This run uses the IHP SG13G2 PDK with a modified .lib file. The gates' delay, capacitance and power values were changed, so the results differ from those of the original IHP SG13G2. The other PDK files (.lef, .gds, wire RC) are unchanged.

[src/rtl/mem_port_arbiter.sv]
`default_nettype none
// ============================================================================
// Module      : mem_port_arbiter
// Description : Arbitrates the unified memory between fetch (F) and
//               load/store (D); registered one-cycle read response.
// Revision    : 1.0
// ============================================================================
module mem_port_arbiter #(
    parameter int ARB_MODE = 0,
    parameter int MAX_WAIT = 4,
    parameter int CNT_W    = 16
) (
    input  logic             i_clk,
    input  logic             i_rst_n,
    input  logic             i_f_req,
    input  logic [31:0]      i_f_addr,
    output logic             o_f_gnt,
    output logic             o_f_rvalid,
    output logic [31:0]      o_f_rdata,
    input  logic             i_d_req,
    input  logic             i_d_we,
    input  logic [31:0]      i_d_addr,
    input  logic [31:0]      i_d_wdata,
    output logic             o_d_gnt,
    output logic             o_d_rvalid,
    output logic [31:0]      o_d_rdata,
    output logic [31:0]      o_mem_addr,
    output logic             o_mem_we,
    output logic [31:0]      o_mem_wdata,
    input  logic [31:0]      i_mem_rdata,
    output logic [CNT_W-1:0] o_conflict_cnt
);

    localparam int         c_WAIT_W   = 4;
    localparam logic [3:0] c_MAX_WAIT = c_WAIT_W'(MAX_WAIT);

    logic             r_rr_d_first;
    logic [3:0]       r_f_wait;
    logic             w_conflict;
    logic             w_f_wins;
    logic             w_f_gnt;
    logic             w_d_gnt;

    assign w_conflict = i_f_req & i_d_req;

    // Round-robin follows the pointer; fixed priority lets F through only once starved.
    assign w_f_wins = (ARB_MODE == 0) ? ~r_rr_d_first : (r_f_wait == c_MAX_WAIT);

    always_comb begin
        w_f_gnt = 1'b0;
        w_d_gnt = 1'b0;
        if (i_rst_n) begin
            if (w_conflict) begin
                w_f_gnt = w_f_wins;
                w_d_gnt = ~w_f_wins;
            end else begin
                w_f_gnt = i_f_req;
                w_d_gnt = i_d_req;
            end
        end
    end

    assign o_f_gnt     = w_f_gnt;
    assign o_d_gnt     = w_d_gnt;
    assign o_mem_addr  = w_f_gnt ? i_f_addr : (w_d_gnt ? i_d_addr : 32'h0);
    assign o_mem_we    = i_d_we & w_d_gnt;
    assign o_mem_wdata = w_d_gnt ? i_d_wdata : 32'h0;

    always_ff @(posedge i_clk) begin
        if (!i_rst_n) begin
            o_f_rvalid     <= 1'b0;
            o_d_rvalid     <= 1'b0;
            o_f_rdata      <= 32'h0;
            o_d_rdata      <= 32'h0;
            o_conflict_cnt <= '0;
            r_rr_d_first   <= 1'b1;
            r_f_wait       <= '0;
        end else begin
            o_f_rvalid <= w_f_gnt;
            o_d_rvalid <= w_d_gnt;
            // Memory updates after this edge, so a D write returns the old word.
            if (w_f_gnt) begin
                o_f_rdata <= i_mem_rdata;
            end
            if (w_d_gnt) begin
                o_d_rdata <= i_mem_rdata;
            end
            if (w_conflict) begin
                r_rr_d_first <= ~r_rr_d_first;
            end
            if (!i_f_req || w_f_gnt) begin
                r_f_wait <= '0;
            end else if (r_f_wait != c_MAX_WAIT) begin
                r_f_wait <= r_f_wait + 4'd1;
            end
            if (w_conflict && (o_conflict_cnt != {CNT_W{1'b1}})) begin
                o_conflict_cnt <= o_conflict_cnt + 1'b1;
            end
        end
    end

endmodule
`default_nettype wire

[config.mk]
export PLATFORM = ihp-sg13g2
export DESIGN_NAME = mem_port_arbiter
export DESIGN_NICKNAME = d
export VERILOG_FILES = /design/src/rtl/mem_port_arbiter.sv
export SDC_FILE = /design/constraint.sdc
export NUM_CORES = 1
export LEC_CHECK = 0
export BUFFER_PORTS_ARGS = -buffer_cell sg13g2_buf_4
export CAP_MARGIN = 20
export CORE_ASPECT_RATIO = 1.5
export CORE_UTILIZATION = 42
export CTS_CLUSTER_DIAMETER = 80
export DETAILED_ROUTE_END_ITERATION = 16
export LIB_FILES = /design/modified/sg13g2_stdcell_typ_1p20V_25C.lib
export PLACE_DENSITY_LB_ADDON = 0.05
export SETUP_SLACK_MARGIN = 0.15
export SLEW_MARGIN = 20
export SYNTH_ARGS = -nofsm -noshare
export SYNTH_HDL_FRONTEND = slang
export SYNTH_SLANG_ARGS = --single-unit
[constraint.sdc]
create_clock -name i_clk -period 1.57 [get_ports i_clk]
set_input_delay 0.157 -clock i_clk [delete_from_list [all_inputs] [get_ports i_clk]]
set_output_delay 0.157 -clock i_clk [all_outputs]
set_load 0.1 [all_outputs]
[ihp-sg13g2_excerpts/config.mk]
# From ihp-sg13g2/config.mk (excerpt)
# The design's config.mk overrides what is set with ?=.
export DONT_USE_CELLS += \
sg13g2_lgcp_1 \
sg13g2_sighold \
sg13g2_slgcp_1 \
sg13g2_dfrbp_2
export MIN_ROUTING_LAYER    ?= Metal2
export MAX_ROUTING_LAYER    ?= Metal5
[ihp-sg13g2_excerpts/tech.lef]
# From ihp-sg13g2/lef/sg13g2_tech.lef (excerpt)
LAYER Metal2
  TYPE ROUTING ;
  DIRECTION VERTICAL ;
  PITCH 0.48 ;
  WIDTH 0.20 ;
END Metal2
LAYER Metal3
  TYPE ROUTING ;
  DIRECTION HORIZONTAL ;
  PITCH 0.42 ;
  WIDTH 0.20 ;
END Metal3
LAYER Metal4
  TYPE ROUTING ;
  DIRECTION VERTICAL ;
  PITCH 0.48 ;
  WIDTH 0.20 ;
END Metal4
LAYER Metal5
  TYPE ROUTING ;
  DIRECTION HORIZONTAL ;
  PITCH 0.42 ;
  WIDTH 0.20 ;
END Metal5
# From ihp-sg13g2/lef/sg13g2_stdcell.lef (excerpt)
SITE CoreSite
  CLASS CORE ;
  SIZE 0.48 BY 3.78 ;
END CoreSite
[ihp-sg13g2_excerpts/setRC.tcl]
# From ihp-sg13g2/setRC.tcl (excerpt)
# Resistance in kohm and capacitance in pF, per um of wire. Final timing uses extracted values instead.
set_layer_rc -layer Metal2 -resistance 2.53519E-03 -capacitance 1.69121E-04
set_layer_rc -layer Metal3 -resistance 1.54329E-03 -capacitance 1.82832E-04
set_layer_rc -layer Metal4 -resistance 6.31424E-04 -capacitance 1.66454E-04
set_layer_rc -layer Metal5 -resistance 6.84051E-04 -capacitance 8.57431E-05
set_wire_rc -signal -resistance 2.07259E-03 -capacitance 1.73072E-04
set_wire_rc -clock -resistance 2.48603E-03 -capacitance 1.44812E-04
[ihp-sg13g2_excerpts/modified/cells.lib]
/* modified .lib: these are not the original PDK's values */
/* An excerpt, not the whole library; the values are the modified ones that the flow read. Cells:
   for some kinds of gate, the type with the most instances after synthesis of run 1. Some cells of
   the worst setup path after layout of run 1 are included. Some of that path's arcs have their
   delay table, with only the index points near the path's slews and loads. Further tables are
   examples, with their first few index points only. Everything else is left out. */
/* /design/modified/sg13g2_stdcell_typ_1p20V_25C.lib (modified) */
library (sg13g2_stdcell_typ_1p20V_25C) {
  delay_model : table_lookup;
  capacitive_load_unit (1,pf);
  leakage_power_unit : "1pW";
  time_unit : "1ns";
  voltage_unit : "1V";
  nom_voltage : 1.2;
  power_lut_template (POWER_7x7ds1) {
    variable_1 : input_transition_time;
    variable_2 : total_output_net_capacitance;
  }
  lu_table_template (TIMING_DELAY_7x7ds1) {
    variable_1 : input_net_transition;
    variable_2 : total_output_net_capacitance;
  }
  power_lut_template (passive_POWER_7x1ds1) {
    variable_1 : input_transition_time;
  }
  cell (sg13g2_a21oi_1) {
    area : 9.072;
    cell_leakage_power : 115.622;
    pin (Y) {
      direction : "output";
      function : "!((A1*A2)+B1)";
      timing () {
        related_pin : "A1";
        timing_sense : negative_unate;
        timing_type : combinational;
        cell_rise (TIMING_DELAY_7x7ds1) {
          index_1 ("0.0186, 0.0966");
          index_2 ("0.001, 0.0234, 0.039");
          values ( \
            "0.0548849, 0.209083, 0.314421", \
            "0.0849979, 0.24706, 0.352894" \
          );
        }
      }
    }
    pin (A1) {
      direction : "input";
      capacitance : 0.00325503;
    }
    pin (A2) {
      direction : "input";
      capacitance : 0.00329345;
    }
    pin (B1) {
      direction : "input";
      capacitance : 0.00310855;
    }
  }
  cell (sg13g2_and2_1) {
    area : 9.072;
    cell_leakage_power : 144.491;
    pin (X) {
      direction : "output";
      function : "(A*B)";
      internal_power () {
        related_pin : "B";
        rise_power (POWER_7x7ds1) {
          index_1 ("0.0186, 0.0966, 0.174");
          index_2 ("0.001, 0.0234, 0.039");
          values ( \
            "0.00588025, 0.00618311, 0.00618488", \
            "0.00569473, 0.00596584, 0.00603833", \
            "0.00566093, 0.00588693, 0.00591309" \
          );
        }
      }
    }
    pin (A) {
      direction : "input";
      capacitance : 0.00244086;
    }
    pin (B) {
      direction : "input";
      capacitance : 0.00243468;
    }
  }
  cell (sg13g2_and3_1) {
    area : 12.7008;
    pin (X) {
      direction : "output";
      function : "(A*B*C)";
      timing () {
        related_pin : "C";
        timing_sense : positive_unate;
        timing_type : combinational;
        cell_rise (TIMING_DELAY_7x7ds1) {
          index_1 ("0.0186, 0.0966, 0.174");
          index_2 ("0.001, 0.0234");
          values ( \
            "0.116352, 0.201506", \
            "0.14916, 0.235052", \
            "0.17264, 0.26018" \
          );
        }
      }
    }
    pin (A) {
      direction : "input";
      capacitance : 0.00243429;
    }
    pin (B) {
      direction : "input";
      capacitance : 0.00241383;
    }
    pin (C) {
      direction : "input";
      capacitance : 0.00242158;
    }
  }
  cell (sg13g2_buf_1) {
    area : 7.2576;
    pin (X) {
      direction : "output";
      function : "A";
      timing () {
        related_pin : "A";
        timing_sense : positive_unate;
        timing_type : combinational;
        cell_rise (TIMING_DELAY_7x7ds1) {
          index_1 ("0.0186, 0.0966");
          index_2 ("0.001, 0.0234");
          values ( \
            "0.0775334, 0.179891", \
            "0.12944, 0.232796" \
          );
        }
      }
    }
    pin (A) {
      direction : "input";
      capacitance : 0.00219549;
    }
  }
  cell (sg13g2_buf_2) {
    area : 9.072;
    cell_leakage_power : 226.931;
    pin (X) {
      direction : "output";
      function : "A";
      timing () {
        related_pin : "A";
        timing_sense : positive_unate;
        timing_type : combinational;
        cell_rise (TIMING_DELAY_7x7ds1) {
          index_1 ("0.0186, 0.0966, 0.174");
          index_2 ("0.001, 0.0468");
          values ( \
            "0.0874665, 0.196875", \
            "0.145873, 0.256968", \
            "0.183663, 0.297069" \
          );
        }
      }
    }
    pin (A) {
      direction : "input";
      capacitance : 0.00254068;
    }
  }
  cell (sg13g2_dfrbpq_1) {
    area : 48.9888;
    cell_leakage_power : 699.407;
    pin (Q) {
      direction : "output";
      function : "IQ";
    }
    pin (CLK) {
      direction : "input";
      capacitance : 0.00213265;
      internal_power () {
        rise_power (passive_POWER_7x1ds1) {
          index_1 ("0.0186, 0.0966, 0.174");
          values ( \
            "0.00905838, 0.00874161, 0.00876326" \
          );
        }
      }
    }
    pin (D) {
      direction : "input";
      capacitance : 0.00109311;
    }
    pin (RESET_B) {
      direction : "input";
      capacitance : 0.00391673;
    }
    ff (IQ,IQN) {
      clear : "RESET_B'";
      clocked_on : "CLK";
      next_state : "D";
    }
  }
  cell (sg13g2_dfrbpq_2) {
    area : 50.8032;
    pin (Q) {
      direction : "output";
      function : "IQ";
      timing () {
        related_pin : "CLK";
        timing_sense : non_unate;
        timing_type : rising_edge;
        cell_rise (TIMING_DELAY_7x7ds1) {
          index_1 ("0.0186, 0.0966, 0.174");
          index_2 ("0.001, 0.0468, 0.078");
          values ( \
            "0.319885, 0.456958, 0.540156", \
            "0.391603, 0.528659, 0.611794", \
            "0.440666, 0.577691, 0.660747" \
          );
        }
      }
    }
    pin (CLK) {
      direction : "input";
      capacitance : 0.00213988;
    }
    pin (D) {
      direction : "input";
      capacitance : 0.00109593;
    }
    pin (RESET_B) {
      direction : "input";
      capacitance : 0.00395065;
    }
    ff (IQ,IQN) {
      clear : "RESET_B'";
      clocked_on : "CLK";
      next_state : "D";
    }
  }
  cell (sg13g2_inv_1) {
    area : 5.4432;
    cell_leakage_power : 105.215;
    pin (Y) {
      direction : "output";
      function : "!(A)";
      timing () {
        related_pin : "A";
        timing_sense : negative_unate;
        timing_type : combinational;
        cell_rise (TIMING_DELAY_7x7ds1) {
          index_1 ("0.0186, 0.0966");
          index_2 ("0.001, 0.0234");
          values ( \
            "0.0355769, 0.146872", \
            "0.0689118, 0.220366" \
          );
        }
      }
    }
    pin (A) {
      direction : "input";
      capacitance : 0.00260938;
    }
  }
  cell (sg13g2_mux2_1) {
    area : 18.144;
    cell_leakage_power : 325.167;
    pin (X) {
      direction : "output";
      function : "(!S*A0)+(S*A1)";
      timing () {
        related_pin : "A0";
        timing_sense : positive_unate;
        timing_type : combinational;
        cell_rise (TIMING_DELAY_7x7ds1) {
          index_1 ("0.0186, 0.0966, 0.174");
          index_2 ("0.001, 0.0234, 0.039");
          values ( \
            "0.100314, 0.189982, 0.246345", \
            "0.145406, 0.235497, 0.291982", \
            "0.176091, 0.267316, 0.323983" \
          );
        }
      }
      internal_power () {
        related_pin : "S";
        rise_power (POWER_7x7ds1) {
          index_1 ("0.0186, 0.0966, 0.174");
          index_2 ("0.001, 0.0234");
          values ( \
            "0.0104383, 0.010876", \
            "0.0103332, 0.0107487", \
            "0.0102974, 0.0106314" \
          );
        }
      }
    }
    pin (A0) {
      direction : "input";
      capacitance : 0.00236347;
    }
    pin (A1) {
      direction : "input";
      capacitance : 0.00245192;
    }
    pin (S) {
      direction : "input";
      capacitance : 0.00429276;
    }
  }
  cell (sg13g2_nand2_1) {
    area : 7.2576;
    cell_leakage_power : 132.43;
    pin (Y) {
      direction : "output";
      function : "!(A*B)";
    }
    pin (A) {
      direction : "input";
      capacitance : 0.00213559;
    }
    pin (B) {
      direction : "input";
      capacitance : 0.00220381;
    }
  }
  cell (sg13g2_nand2b_1) {
    area : 9.072;
    pin (Y) {
      direction : "output";
      function : "!(!A_N*B)";
      timing () {
        related_pin : "A_N";
        timing_sense : positive_unate;
        timing_type : combinational;
        cell_rise (TIMING_DELAY_7x7ds1) {
          index_1 ("0.0966, 0.174, 0.3294");
          index_2 ("0.001, 0.0234");
          values ( \
            "0.0880043, 0.15603", \
            "0.109669, 0.178317", \
            "0.140196, 0.211151" \
          );
        }
      }
    }
    pin (A_N) {
      direction : "input";
      capacitance : 0.00165921;
    }
    pin (B) {
      direction : "input";
      capacitance : 0.00223877;
    }
  }
  cell (sg13g2_nor2_1) {
    area : 7.2576;
    cell_leakage_power : 115.264;
    pin (Y) {
      direction : "output";
      function : "!(A+B)";
      timing () {
        related_pin : "A";
        timing_sense : negative_unate;
        timing_type : combinational;
        cell_rise (TIMING_DELAY_7x7ds1) {
          index_1 ("0.0186, 0.0966");
          index_2 ("0.001, 0.0234");
          values ( \
            "0.0541128, 0.223063", \
            "0.0846377, 0.263212" \
          );
        }
      }
    }
    pin (A) {
      direction : "input";
      capacitance : 0.00288865;
    }
    pin (B) {
      direction : "input";
      capacitance : 0.00277311;
    }
  }
  cell (sg13g2_o21ai_1) {
    area : 9.072;
    cell_leakage_power : 235.55;
    pin (Y) {
      direction : "output";
      function : "!((A1+A2)*B1)";
      timing () {
        related_pin : "A1";
        timing_sense : negative_unate;
        timing_type : combinational;
        cell_rise (TIMING_DELAY_7x7ds1) {
          index_1 ("0.0186, 0.0966, 0.174");
          index_2 ("0.001, 0.0234");
          values ( \
            "0.0949149, 0.31755", \
            "0.135395, 0.363565", \
            "0.161715, 0.402946" \
          );
        }
      }
    }
    pin (A1) {
      direction : "input";
      capacitance : 0.00377614;
    }
    pin (A2) {
      direction : "input";
      capacitance : 0.00374147;
    }
    pin (B1) {
      direction : "input";
      capacitance : 0.00359479;
    }
  }
  cell (sg13g2_or2_2) {
    area : 10.8864;
    cell_leakage_power : 263.947;
    pin (X) {
      direction : "output";
      function : "(A+B)";
      timing () {
        related_pin : "A";
        timing_sense : positive_unate;
        timing_type : combinational;
        cell_rise (TIMING_DELAY_7x7ds1) {
          index_1 ("0.0186, 0.0966, 0.174");
          index_2 ("0.001, 0.0468, 0.078");
          values ( \
            "0.107855, 0.223863, 0.294582", \
            "0.175158, 0.29241, 0.363102", \
            "0.221133, 0.341857, 0.412433" \
          );
        }
      }
    }
    pin (A) {
      direction : "input";
      capacitance : 0.00275082;
    }
    pin (B) {
      direction : "input";
      capacitance : 0.00255767;
    }
  }
  cell (sg13g2_tiehi) {
    area : 7.2576;
    cell_leakage_power : 95.2284;
    pin (L_HI) {
      direction : "output";
      function : "1";
    }
  }
  cell (sg13g2_xnor2_1) {
    area : 14.5152;
    cell_leakage_power : 372.005;
    pin (Y) {
      direction : "output";
      function : "!(A^B)";
      timing () {
        related_pin : "A";
        timing_sense : non_unate;
        timing_type : combinational;
        cell_rise (TIMING_DELAY_7x7ds1) {
          index_1 ("0.0186, 0.0966, 0.174");
          index_2 ("0.001, 0.0234");
          values ( \
            "0.0707149, 0.24234", \
            "0.106519, 0.284158", \
            "0.128761, 0.320277" \
          );
        }
      }
    }
    pin (A) {
      direction : "input";
      capacitance : 0.00517205;
    }
    pin (B) {
      direction : "input";
      capacitance : 0.00468125;
    }
  }
}
Results with the modified .lib:
The excerpt's cells in the synthesized netlist of run 1
{ "synth_cell_usage": {"columns": ["cell_type", "count", "total_area_um2"], "rows": [
  ["dfrbpq_1", 83, 4066.1],
  ["and2_1", 74, 671.3],
  ["nand2_1", 70, 508.0],
  ["a21oi_1", 43, 390.1],
  ["o21ai_1", 40, 362.9],
  ["inv_1", 38, 206.8],
  ["mux2_1", 37, 671.3],
  ["nand2b_1", 33, 299.4],
  ["buf_2", 21, 190.5],
  ["buf_1", 11, 79.8],
  ["nor2_1", 10, 72.6],
  ["and3_1", 3, 38.1],
  ["xnor2_1", 1, 14.5],
  ["or2_2", 1, 10.9],
  ["tiehi", 1, 7.3],
  ["types not in the excerpt (12)", 30, 386.5],
  ["total", 496, 7976.1]
]} }

Worst setup path after layout of run 1, arc by arc
With extracted wires. A load is pins plus wire; the timer also models wire resistance, so a delay can differ from the table's value at that load.
{ "layout_launch": {"path_type": "register to register", "launch_clk_at_ns": 0.4798} }
{ "layout_path_arcs": {"columns": ["cell_type", "pins", "edge_in_out", "wire_delay_in_ns", "in_slew_ns", "fanout", "load_cap_pF", "cell_delay_ns", "t_out_ns"], "rows": [
  ["dfrbpq_2", "CLK->Q", "rise->rise", 0.0000, 0.0499, 3, 0.0198, 0.4046, 0.8844],
  ["nand2b_1", "A_N->Y", "rise->rise", 0.0002, 0.1000, 2, 0.0097, 0.1154, 1.0000],
  ["buf_1", "A->X", "rise->rise", 0.0001, 0.0576, 1, 0.0055, 0.1242, 1.1243],
  ["buf_1", "A->X", "rise->rise", 0.0001, 0.0513, 1, 0.0056, 0.1204, 1.2448],
  ["buf_1", "A->X", "rise->rise", 0.0001, 0.0516, 1, 0.0042, 0.1144, 1.3593],
  ["buf_1", "A->X", "rise->rise", 0.0000, 0.0438, 2, 0.0110, 0.1400, 1.4993],
  ["buf_1", "A->X", "rise->rise", 0.0001, 0.0834, 1, 0.0102, 0.1627, 1.6621],
  ["buf_1", "A->X", "rise->rise", 0.0002, 0.0799, 1, 0.0122, 0.1697, 1.8321],
  ["buf_2", "A->X", "rise->rise", 0.0002, 0.0920, 1, 0.0098, 0.1637, 1.9960],
  ["buf_2", "A->X", "rise->rise", 0.0002, 0.0528, 1, 0.0081, 0.1300, 2.1261],
  ["buf_2", "A->X", "rise->rise", 0.0002, 0.0456, 1, 0.0054, 0.1182, 2.2445],
  ["buf_2", "A->X", "rise->rise", 0.0001, 0.0377, 1, 0.0110, 0.1257, 2.3703],
  ["and3_1", "C->X", "rise->rise", 0.0002, 0.0528, 1, 0.0037, 0.1409, 2.5114]
]} }
{ "layout_path_end": {"arrival_time_ns": 2.5114, "required_time_ns": 1.8296, "setup_slack_ns": -0.6818} }

Results with the modified .lib:
==> summary.md, run 1 <==
| Metric | Value |
|---|---|
| Mapped Cells | `approximately 500` |
| Endpoints failing setup | `about 140` |
| Clock tree buffer depth | `2` |
| Setup crit start kind | `flip-flop` |
| Reg2Reg Launch Point | `r_rr_d_first` |
| Antenna diodes | `0` |
| Layout cell share with drive strength beyond 1 | `approximately half` |
| CTS tree | `done` |
| Core ar. | `0.01860 mm2` |
| Worst Hold Slack | `~180 ps` |
| Leak pwr | `around 500 nW` |
| GRT Util Overall | `~14%` |
| Routed len/inst | `38.73 um` |
| Synth cell types | `27` |
| RSZ-0062 raised after global routing | `yes` |
| Tapcell Cnt | `0` |
| Initial DRT Pass Iterations | `4` |
| Final HPWL DP | `about 21 mm` |
| Worst r2r dst | `o_d_rvalid` |
| Worst Tran Pin Value | `between 300 and 400 ps` |
| Crit path cell chain | `nand2b_1 -> buf_1 -> buf_1 -> buf_1 -> buf_1 -> buf_1 -> buf_1 -> buf_2 -> buf_2 -> buf_2 -> buf_2 -> and3_1` |
| Tightest Hold Check Type | `input pin to flip-flop` |
| Via count | `~6000` |
| Placed Cells | `between 800 and 900` |
| Max incr delay on CP | `around 400 ps` |
| Post-Syn Area per Cell | `between 15 and 20 um2` |
| Ys Warns | `1` |
| Top post-synthesis cells by area | `dfrbpq_1 51%, and2_1 8.4%, mux2_1 8.4%` |
| Die area | `0.03006 mm2` |
| Area Growth Syn to Fin | `119.2%` |
| Cell mode on critical path | `buf_1` |
| Top FF cell, synth | `dfrbpq_1` |
| CP endpoint kind | `flip-flop` |
| Commonest non-fill, non-tap cell in the layout | `buf_4` |
| Reg2Reg Setup Slack | `-680 ps` |
| Seq/Total Area, Yosys | `50.98%` |
| Post-synthesis register bit count | `83` |
| CTS H-tree depth | `4` |
| Critical path's slowest cell | `dfrbpq_2` |
| Period utilization | `143.4%` |
| Worst Setup EP | `o_d_rvalid` |
| Initial antenna violation count | `0` |
| Placed instance area | `0.01317 mm2` |
| Synth top area share | `just over 50%` |
| Root Buffer | `buf_8` |
| DRC Markers | `0` |
| MaxCap Viol Count | `0` |
| Crit Path Max Fanout | `3` |
| Via-to-Cell Ratio | `between 6 and 7` |
| 1st-iter DRT viols | `596` |
| Tmin final | `approximately 2300 ps` |
| Design Power | `between 0.006 and 0.007 W` |
| Total CTS buffers | `17` |
| Remaining Overflow, GRT | `0` |
| Later-pin clock latency in the skew report | `490 ps` |
| Fmax | `between 400 and 500 MHz` |
| Pins over their slew limit | `0` |
| Max rail drop VDD | `between 6 and 7 mV` |
| Clock transition at path regs | `50 ps` |
| Yosys top cell by area | `dfrbpq_1` |
| Initial core utilization | `between 40% and 50%` |
| TritonCTS Sinks | `83` |
| # rows | `44` |
| Most frequent cells in the layout | `195 x buf_4, 88 x buf_8, 83 x tiehi` |
| GPL Wtd Cong | `roughly 0.54` |
| Run status | `finished, violations left` |
| NumNets Final | `approximately 1100` |
| Max-fanout violation count | `1` |
| Die width | `between 100 and 150 um` |
| Final Instance Area | `between 0.015 and 0.02 mm2` |
| Required @ worst endpoint | `around 1800 ps` |
| Worst relative slew slack | `between 80% and 90%` |
| P per Cell Area | `~380 mW/mm2` |
| Setup_tns | `-53110 ps` |
| Worst reg2reg path depth | `12` |
| Worst setup path startpoint | `r_rr_d_first` |
| Buffers on Ports | `about 280` |
| Final Hold Fails | `0` |
| Die Height | `a little over 200 um` |
| Pin count of the biggest net entering global routing | `17` |
| Post-synthesis cell area | `0.007976 mm2` |
| WS Path Type | `flip-flop to flip-flop` |
| Data arrival, critical path | `roughly 2500 ps` |
| WL final | `just under 40 mm` |
| Number of global-route vias before repair | `between 5000 and 6000` |
| Violated checks | `max-fanout violations, negative setup slack` |
| Setup WS post-layout | `-681.8 ps` |
| Clock skew | `6.802 ps` |
| DRT antenna net count | `0` |
| First-pass GRT wire length | `approximately 46 mm` |
| IO Count | `about 280` |
| Finished Layout Cells | `about 1000` |
==> power by group <==
group	internal (W)	switching [W]
logic	0.000787	0.00109
registers	0.00245	0.0000492
clock network	0.00159	0.000687
total	0.00482	0.00183
==> synth_stat cells (all sizes together) (4+ instances only) <==
| cell | number |
|---|---|
| mux2 | 37 |
| buf | 38 |
| and2 | 74 |
| o21ai | 40 |
| nand4 | 5 |
| a21oi | 43 |
| nor3 | 7 |
| dfrbpq | 83 |
| nor2 | 10 |
| nand2b | 33 |
| nand2 | 71 |
| inv | 38 |
| nor4 | 4 |
==> kinds of logic after synthesis <==
logic type | share of synthesized area [%]
multiplexers | 8.417
buffers and inverters | 7.188
other | 0.09099
AO/OA/AOI/OAI | 9.440
XOR/XNOR | 0.1820
AND/OR/NAND/NOR | 23.70
flip-flops | 50.98
==> critical path: cells and delay by family, from the launching register on <==
kind / cells / cell delay [ps]
buffers and inverters: 10 / 1360
flip-flops: 1 / 400
AND/OR/NAND/NOR: 2 / 260
==> final cells by class <==
class | instances | area, um2
Inverter | 38 | 221.4
Clock buffer | 31 | 851.0
Multi-Input combinational cell | 336 | 3641
Fill cell | 309 | 1119
Sequential cell | 83 | 4155
Timing Repair Buffer | 426 | 8011
Tie cell | 83 | 602.4
==> registers in the layout (all words and copies together), names as in the netlist <==
register,count
o_conflict_cnt,16
o_d_rdata,32
o_d_rvalid,1
o_f_rdata,32
o_f_rvalid,1
r_rr_d_first,1
==> routing by layer <==
layer	global-route usage, %	wire length (um)
Metal2	37.02	19020
Metal3	19.88	15700
Metal4	1.009	3756
Metal5	0	128
==> repair_timing <==
action / in CTS / in global routing
hold buffers: 33 / 0
setup buffers: 26 / 15
pin swaps: 48 / 24
gates resized for setup: 201 / 78
setup endpoints to repair: 149 / 167
hold endpoints to repair: 33 / 0
==> worst min path at each step <==
stage | from | end | slack, ps | cells after the start
finish | i_rst_n | o_conflict_cnt[11] | 180 | 3
global route | i_rst_n | o_conflict_cnt[11] | 160 | 3
CTS | i_d_req | r_rr_d_first | 120 | 4
detailed placement | i_mem_rdata[24] | o_f_rdata[24] | 410 | 3
global placement | i_mem_rdata[24] | o_f_rdata[24] | 410 | 3
floorplan | i_mem_rdata[0] | o_f_rdata[0] | 310 | 2
==> per-stage QoR <==
step	setup slack (ps)	utilization [%]
finish	-681.8	93.98
global route	-769.4	93.98
global placement	-74.87	70.83
CTS	-494.5	88.63
floorplan	-472.4	-
detailed placement	-157.0	70.83
No activity file was read; power rests on OpenSTA's default activity.
==> inputs of run 2 (changes only) <==
Settings changed: CORE_UTILIZATION 42 to 30, CTS_CLUSTER_DIAMETER 80 to 40.
Results with the modified .lib:
==> run 2 against run 1 <==
  * The run still ends with max-fanout violations, negative setup slack unresolved
  * Register-to-register slack improved by 620 ps
  * Cell count shrank 1.7%
  * Clock-buffer cell count up 1
  * Flip-flop and latch count did not move
  * Critical path depth is 6 lower
  * Non-clock buffer count is 18 lower
  * First-iteration DRC count shrank 61%
  * Core utilization shrank 30 points
  * Largest cell class unchanged
  * Largest power group unchanged
==> summary.md, run 2 (same netlist as run 1, synthesis figures left out) <==
| Metric | Value |
|---|---|
| Required @ worst endpoint | `1410 ps (was 1830 ps)` |
| Crit-path leading delay family | `buffers and inverters (unchanged)` |
| Combinational Power Share | `26.1% (was 28.2%)` |
| Metal3 Track Usage GR | `12.82% (was 19.88%)` |
| Internal | `0.004736 W (was 0.004822 W)` |
| Die width | `168.1 um (was 147.5 um)` |
| Max rail drop VDD | `11.65 mV (was 6.976 mV)` |
| Sequential Power Share | `38.8% (was 37.5%)` |
| Commonest non-fill, non-tap cell in the layout | `buf_4 (unchanged)` |
| Setup_tns | `-30520 ps (was -53110 ps)` |
| CP endpoint kind | `output pin (was flip-flop)` |
| Pins over their slew limit | `0 (unchanged)` |
| Layout cell share with drive strength beyond 1 | `48.67% (was 51.25%)` |
| Clock skew | `7.046 ps (was 6.802 ps)` |
| Buffers on Ports | `281 (unchanged)` |
| Filler cells | `1267 (was 309)` |
| Worst Tran Pin Value | `281.1 ps (was 383.0 ps)` |
| Setup crit start kind | `flip-flop (unchanged)` |
| CTS tree | `done (unchanged)` |
| RSZ-0062 raised after global routing | `yes (unchanged)` |
| Die area | `0.03946 mm2 (was 0.03006 mm2)` |
| Worst Hold Slack | `153.0 ps (was 175.9 ps)` |
| Setup WS post-layout | `-546.8 ps (was -681.8 ps)` |
| First-pass GRT wire length | `39.94 mm (was 45.60 mm)` |
| # rows | `52 (was 44)` |
| Fmax | `472.4 MHz (was 444.1 MHz)` |
| Later-pin clock latency in the skew report | `480 ps (was 490 ps)` |
| Initial antenna violation count | `0 (unchanged)` |
| GPL Wtd Cong | `0.6410 (was 0.5382)` |
| Data arrival, critical path | `1960 ps (was 2510 ps)` |
| Root Buffer | `buf_8 (unchanged)` |
| TritonCTS Sinks | `83 (unchanged)` |
| NumNets Final | `1100 (was 1118)` |
| GRT Max-Usage Layer | `Metal2 (unchanged)` |
| Die Height | `234.7 um (was 203.8 um)` |
| GR Util Metal4 | `0.7747% (was 1.009%)` |
| Max incr delay on CP | `390 ps (was 400 ps)` |
| Crit path buffers/inverters | `3 (was 10)` |
| Cell mode on critical path | `buf_8 (was buf_1)` |
| Violated checks | `max-fanout violations, negative setup slack (unchanged)` |
| Antenna diodes | `0 (unchanged)` |
| Core ar. | `0.02604 mm2 (was 0.01860 mm2)` |
| MaxCap Viol Count | `0 (unchanged)` |
| Tapcell Cnt | `0 (unchanged)` |
| Final core occ | `63.58% (was 93.98%)` |
| Clock tree buffer depth | `2 (unchanged)` |
| Tightest Hold Check Type | `input pin to flip-flop (unchanged)` |
| Net load switching power | `0.001672 W (was 0.001826 W)` |
| Max-fanout violation count | `1 (unchanged)` |
| Crit path cell chain | `nand2b_1 -> and3_2 -> buf_8 -> buf_2 -> and2_2 -> buf_8 (was nand2b_1 -> buf_1 -> buf_1 -> buf_1 -> buf_1 -> buf_1 -> buf_1 -> buf_2 -> buf_2 -> buf_2 -> buf_2 -> and3_1)` |
| WL final | `27.88 mm (was 38.61 mm)` |
| Tmin final | `2117 ps (was 2252 ps)` |
| GRT Util Overall | `9.346% (was 13.98%)` |
| WS Path Type | `flip-flop to output pin (was flip-flop to flip-flop)` |
| Top flop regs | `o_d_rdata x32, o_f_rdata x32, o_conflict_cnt x16 (unchanged)` |
| Number of global-route vias before repair | `4907 (was 5319)` |
| Period utilization | `134.8% (was 143.4%)` |
| Initial core utilization | `30.63% (was 42.88%)` |
| Via count | `4731 (was 5995)` |
| Crit Path Max Fanout | `8 (was 3)` |
| Worst relative slew slack | `88.79% (was 84.73%)` |
| Via-to-Cell Ratio | `4.828 (was 6.013)` |
| Clock transition at path regs | `50 ps (about the same)` |
| Clk network pwr share | `35.2% (was 34.2%)` |
| Critical path's slowest cell | `dfrbpq_2 (unchanged)` |
| 1st-iter DRT viols | `234 (was 596)` |
| Remaining Overflow, GRT | `0 (unchanged)` |
| Initial DRT Pass Iterations | `4 (unchanged)` |
| Final Hold Fails | `0 (unchanged)` |
| P per Cell Area | `387.2 mW/mm2 (was 380.3 mW/mm2)` |
| IO Count | `282 (unchanged)` |
| Metal2 Track Usage GR | `25.37% (was 37.02%)` |
| Leak pwr | `1218 nW (was 488.6 nW)` |
| DRT antenna net count | `0 (unchanged)` |
| Pin count of the biggest net entering global routing | `17 (unchanged)` |
| Area Growth Syn to Fin | `107.6% (was 119.2%)` |
| Design Power | `0.006410 W (was 0.006649 W)` |
| Run status | `finished, violations left (unchanged)` |
| Final HPWL DP | `22.24 mm (was 20.85 mm)` |
| Routed len/inst | `28.45 um (was 38.73 um)` |
| CTS H-tree depth | `4 (unchanged)` |
| Most frequent cells in the layout | `193 x buf_4, 114 x buf_8, 83 x tiehi (was 195 x buf_4, 88 x buf_8, 83 x tiehi)` |
| Total CTS buffers | `17 (unchanged)` |
| Endpoints failing setup | `70 (was 137)` |
| Sw frac | `26.09% (was 27.47%)` |
| DRC Markers | `0 (unchanged)` |
[run 2: final cells by class]
cell class | instances | area, um2 | share of cell area [%]
sequential | 83 | 4155 | 25.10
inverter | 38 | 208.7 | 1.260
multi-input combinational | 336 | 3540 | 21.38
tie | 83 | 602.4 | 3.638
clock buffer | 32 | 858.2 | 5.184
timing repair buffer | 408 | 7192 | 43.44
[run 2: tightest hold or removal path, stage by stage]
cell     delay, ps
buf_4          110
and2_1         120
xnor2_1        100
nand2_1         60
[run 2: worst paths after layout]
| kind | start | end | slack, ps | depth (start not counted) |
|---|---|---|---|---|
| worst max-delay path | r_rr_d_first | o_mem_wdata[12] | -550 | 6 |
| worst min-delay path | i_f_req | r_rr_d_first | 150 | 4 |
| worst max register to register | o_conflict_cnt[2] | o_conflict_cnt[9] | -60 | 4 |
| worst min register to register | o_f_rdata[11] | o_f_rdata[11] | 530 | 2 |
[run 2: power by group through the flow]
stage	sequential, W	clock [W]	combinational (W)
6_report	0.00249	0.00225	0.00167
5_1_grt	0.00249	0.00240	0.00174
4_1_cts	0.00249	0.00230	0.00163
3_5_place_dp	0.00252	0	0.00144
3_3_place_gp	0.00252	0	0.00143
2_1_floorplan	0.00285	0	0.000594
[run 2: per-layer routing]
layer	routed length, um	vias up
Metal4	761	0
Metal2	16140	2128
Metal5	0	-
Metal3	10980	66
Metal1	-	2537
[run 2: per-stage QoR]
stage / area, um2 / std cells / setup WS, ps
floorplan: 8892 / 578 / -472.4
global placement: 13210 / 891 / -91.03
finish: 16560 / 980 / -546.8
detailed placement: 13220 / 892 / -171.8
global route: 16560 / 980 / -644.2
CTS: 15910 / 968 / -515.6
[run 2: repair_timing]
item | in CTS | in global routing
hold endpoints to repair | 34 | 0
gates resized for setup | 145 | 62
cloned | 0 | 0
hold buffers | 34 | 0
setup buffers | 10 | 12
setup endpoints to repair | 159 | 172
pin swaps | 33 | 21
==> inputs of run 3 (changes only) <==
--- a/config.mk
+++ b/config.mk
@@ -14,2 +14,3 @@
 export LIB_FILES = /design/modified/sg13g2_stdcell_typ_1p20V_25C.lib
+export MAX_ROUTING_LAYER = Metal4
 export PLACE_DENSITY_LB_ADDON = 0.05
==> constraint.sdc (replaced) <==
create_clock -name i_clk -period 1.57 [get_ports i_clk]
set_input_delay 0.314 -clock i_clk [delete_from_list [all_inputs] [get_ports i_clk]]
set_output_delay 0.314 -clock i_clk [all_outputs]
set_load 0.1 [all_outputs]
Results with the modified .lib:
==> run 3 against run 2 <==
  * The flow still finishes with violations (max-fanout violations, negative setup slack)
  * Sequential power hardly changed
  * Global-route usage is 4.5 points higher
  * Clock-buffer cell count is 1 lower
  * Clock power hardly changed
  * Die area stayed put
  * Total power is 4.7% higher
  * Maximum frequency is 8.1% lower
  * Wire length is 9.4% higher
  * Largest cell class unchanged
==> summary.md, run 3 (same netlist as run 1, synthesis figures left out) <==
| Metric | Value |
|---|---|
| Worst relative slew slack | `88.56% (was 88.79%)` |
| Setup crit start kind | `flip-flop (unchanged)` |
| Initial antenna violation count | `0 (unchanged)` |
| WL final | `30.50 mm (was 27.88 mm)` |
| P per Cell Area | `361.4 mW/mm2 (was 387.2 mW/mm2)` |
| Most frequent cells in the layout | `132 x buf_4, 130 x buf_8, 90 x buf_16 (was 193 x buf_4, 114 x buf_8, 83 x tiehi)` |
| Clock tree buffer depth | `2 (unchanged)` |
| Worst Tran Pin Value | `286.8 ps (was 281.1 ps)` |
| Data arrival, critical path | `1990 ps (was 1960 ps)` |
| Initial core utilization | `30.63% (unchanged)` |
| Final Hold Fails | `0 (unchanged)` |
| Tapcell Cnt | `0 (unchanged)` |
| Worst reg2reg path depth | `14 (was 4)` |
| Final core occ | `71.32% (was 63.58%)` |
| DRT antenna net count | `0 (unchanged)` |
| Clock skew | `3.636 ps (was 7.046 ps)` |
| Metal3 WL | `13.24 mm (was 10.98 mm)` |
| Root Buffer | `buf_8 (unchanged)` |
| Leak pwr | `1109 nW (was 1218 nW)` |
| Net load switching power | `0.001740 W (was 0.001672 W)` |
| Routed len/inst | `30.63 um (was 28.45 um)` |
| MaxCap Viol Count | `0 (unchanged)` |
| CTS tree | `done (unchanged)` |
| Endpoints failing setup | `118 (was 70)` |
| Reg2Reg Setup Slack | `-700 ps (was -60 ps)` |
| First-pass GRT wire length | `42.26 mm (was 39.94 mm)` |
| Run status | `finished, violations left (unchanged)` |
| Worst setup path startpoint | `r_rr_d_first (unchanged)` |
| # rows | `52 (unchanged)` |
| Tmin final | `2304 ps (was 2117 ps)` |
| Clk network pwr share | `33.4% (was 35.2%)` |
| DRT Metal2 WL | `16.26 mm (was 16.14 mm)` |
| Number of global-route vias before repair | `5077 (was 4907)` |
| Die area | `0.03946 mm2 (unchanged)` |
| Buffers on Ports | `281 (unchanged)` |
| GPL Wtd Cong | `0.8628 (was 0.6410)` |
| Pin count of the biggest net entering global routing | `17 (unchanged)` |
| Max-fanout violation count | `1 (unchanged)` |
| IO Count | `282 (unchanged)` |
| Combinational Power Share | `29.0% (was 26.1%)` |
| GRT Util Overall | `13.86% (was 9.346%)` |
| Core ar. | `0.02604 mm2 (unchanged)` |
| NumNets Final | `1117 (was 1100)` |
| Initial DRT Pass Iterations | `4 (unchanged)` |
| Clock transition at path regs | `50 ps (about the same)` |
| CTS H-tree depth | `4 (unchanged)` |
| Pins over their slew limit | `0 (unchanged)` |
| TritonCTS Sinks | `83 (unchanged)` |
| Via count | `5004 (was 4731)` |
| Sequential Power Share | `37.6% (was 38.8%)` |
| Sw frac | `25.92% (was 26.09%)` |
| Max rail drop VDD | `6.817 mV (was 11.65 mV)` |
| Die width | `168.1 um (unchanged)` |
| Reg2Reg Launch Point | `r_rr_d_first (was o_conflict_cnt[2])` |
| WS Path Type | `flip-flop to output pin (unchanged)` |
| Via-to-Cell Ratio | `5.024 (was 4.828)` |
| Final HPWL DP | `22.94 mm (was 22.24 mm)` |
| CP endpoint kind | `output pin (unchanged)` |
| Layout cell share with drive strength beyond 1 | `55.62% (was 48.67%)` |
| Worst r2r dst | `o_d_rvalid (was o_conflict_cnt[9])` |
| Remaining Overflow, GRT | `0 (unchanged)` |
| Setup WS post-layout | `-734.0 ps (was -546.8 ps)` |
| Dpl ws | `-354.9 ps (was -171.8 ps)` |
| Required @ worst endpoint | `1260 ps (was 1410 ps)` |
| Die Height | `234.7 um (unchanged)` |
| DRC Markers | `0 (unchanged)` |
| Worst Setup EP | `o_mem_addr[2] (was o_mem_wdata[12])` |
| Tightest Hold Check Type | `input pin to flip-flop (unchanged)` |
| RSZ-0062 raised after global routing | `yes (unchanged)` |
| Routed wl Metal4 | `1.000 mm (was 761 um)` |
| Total CTS buffers | `17 (unchanged)` |
| Period utilization | `146.8% (was 134.8%)` |
| Area Growth Syn to Fin | `132.8% (was 107.6%)` |
| Later-pin clock latency in the skew report | `480 ps (about the same)` |
| Commonest non-fill, non-tap cell in the layout | `buf_4 (unchanged)` |
| 1st-iter DRT viols | `260 (was 234)` |
| Fmax | `434.0 MHz (was 472.4 MHz)` |
| Uppermost layer routed | `Metal4 (unchanged)` |
| Top flop regs | `o_d_rdata x32, o_f_rdata x32, o_conflict_cnt x16 (unchanged)` |
| Antenna diodes | `0 (unchanged)` |
| Crit Path Max Fanout | `6 (was 8)` |
| Violated checks | `max-fanout violations, negative setup slack (unchanged)` |
| Internal | `0.004972 W (was 0.004736 W)` |
## run 3: final cells by class
class / instances / area [um2]
Timing Repair Buffer: 425 / 8999
Inverter: 38 / 221.4
Fill cell: 1065 / 7468
Clock buffer: 31 / 851.0
Multi-Input combinational cell: 336 / 3685
Sequential cell: 83 / 4213
Tie cell: 83 / 602.4
## run 3: repair_timing
| item | 4_1_cts | 5_1_grt |
|---|---|---|
| gates resized for setup | 305 | 95 |
| endpoints found under the setup margin | 223 | 228 |
| setup buffers | 48 | 21 |
| pin swaps | 25 | 51 |
| hold buffers | 0 | 0 |
## run 3: worst min path at each step
stage / startpoint / to / slack (ps) / depth (start not counted)
3_5_place_dp: o_f_rdata[12] / o_f_rdata[12] / 500 / 2
5_1_grt: i_mem_rdata[22] / o_f_rdata[22] / 40 / 3
2_1_floorplan: i_mem_rdata[0] / o_f_rdata[0] / 470 / 2
3_3_place_gp: o_f_rdata[3] / o_f_rdata[3] / 500 / 2
6_report: i_mem_rdata[31] / o_f_rdata[31] / 80 / 3
4_1_cts: i_mem_rdata[22] / o_f_rdata[22] / 50 / 3
## run 3: critical path, stage by stage, from the launching register on
cell and delay, ps:
dfrbpq_2 400, nand2b_1 110, and3_2 240, buf_8 180, buf_16 120, nand2_2 60, o21ai_1 120, buf_8 280
## run 3: power by group through the flow
stage / Sequential, W / Combinational, W / Clock, W
after global routing: 0.00253 / 0.00202 / 0.00238
after global placement: 0.00252 / 0.00144 / 0
after detailed placement: 0.00252 / 0.00145 / 0
final: 0.00252 / 0.00195 / 0.00224
after floorplan: 0.00285 / 0.000610 / 0
after CTS: 0.00251 / 0.00180 / 0.00228
## run 3: per-stage QoR
stage | hold WS [ps] | std cells | power [W] | setup TNS (ps) | area [um2]
CTS | 50.04 | 975 | 0.006601 | -58690 | 17360
floorplan | 467.0 | 578 | 0.003458 | -24220 | 9025
finish | 76.21 | 996 | 0.006713 | -64150 | 18570
global placement | 497.1 | 896 | 0.003957 | -30770 | 13300
detailed placement | 503.0 | 896 | 0.003966 | -33480 | 13300
global route | 35.37 | 996 | 0.006925 | -77680 | 18570
## run 3: layer usage
layer | vias to the layer above | global-route usage [%]
Metal5 | - | -
Metal4 | 0 | 0.7862
Metal2 | 2313 | 25.67
Metal1 | 2580 | -
Metal3 | 111 | 14.81
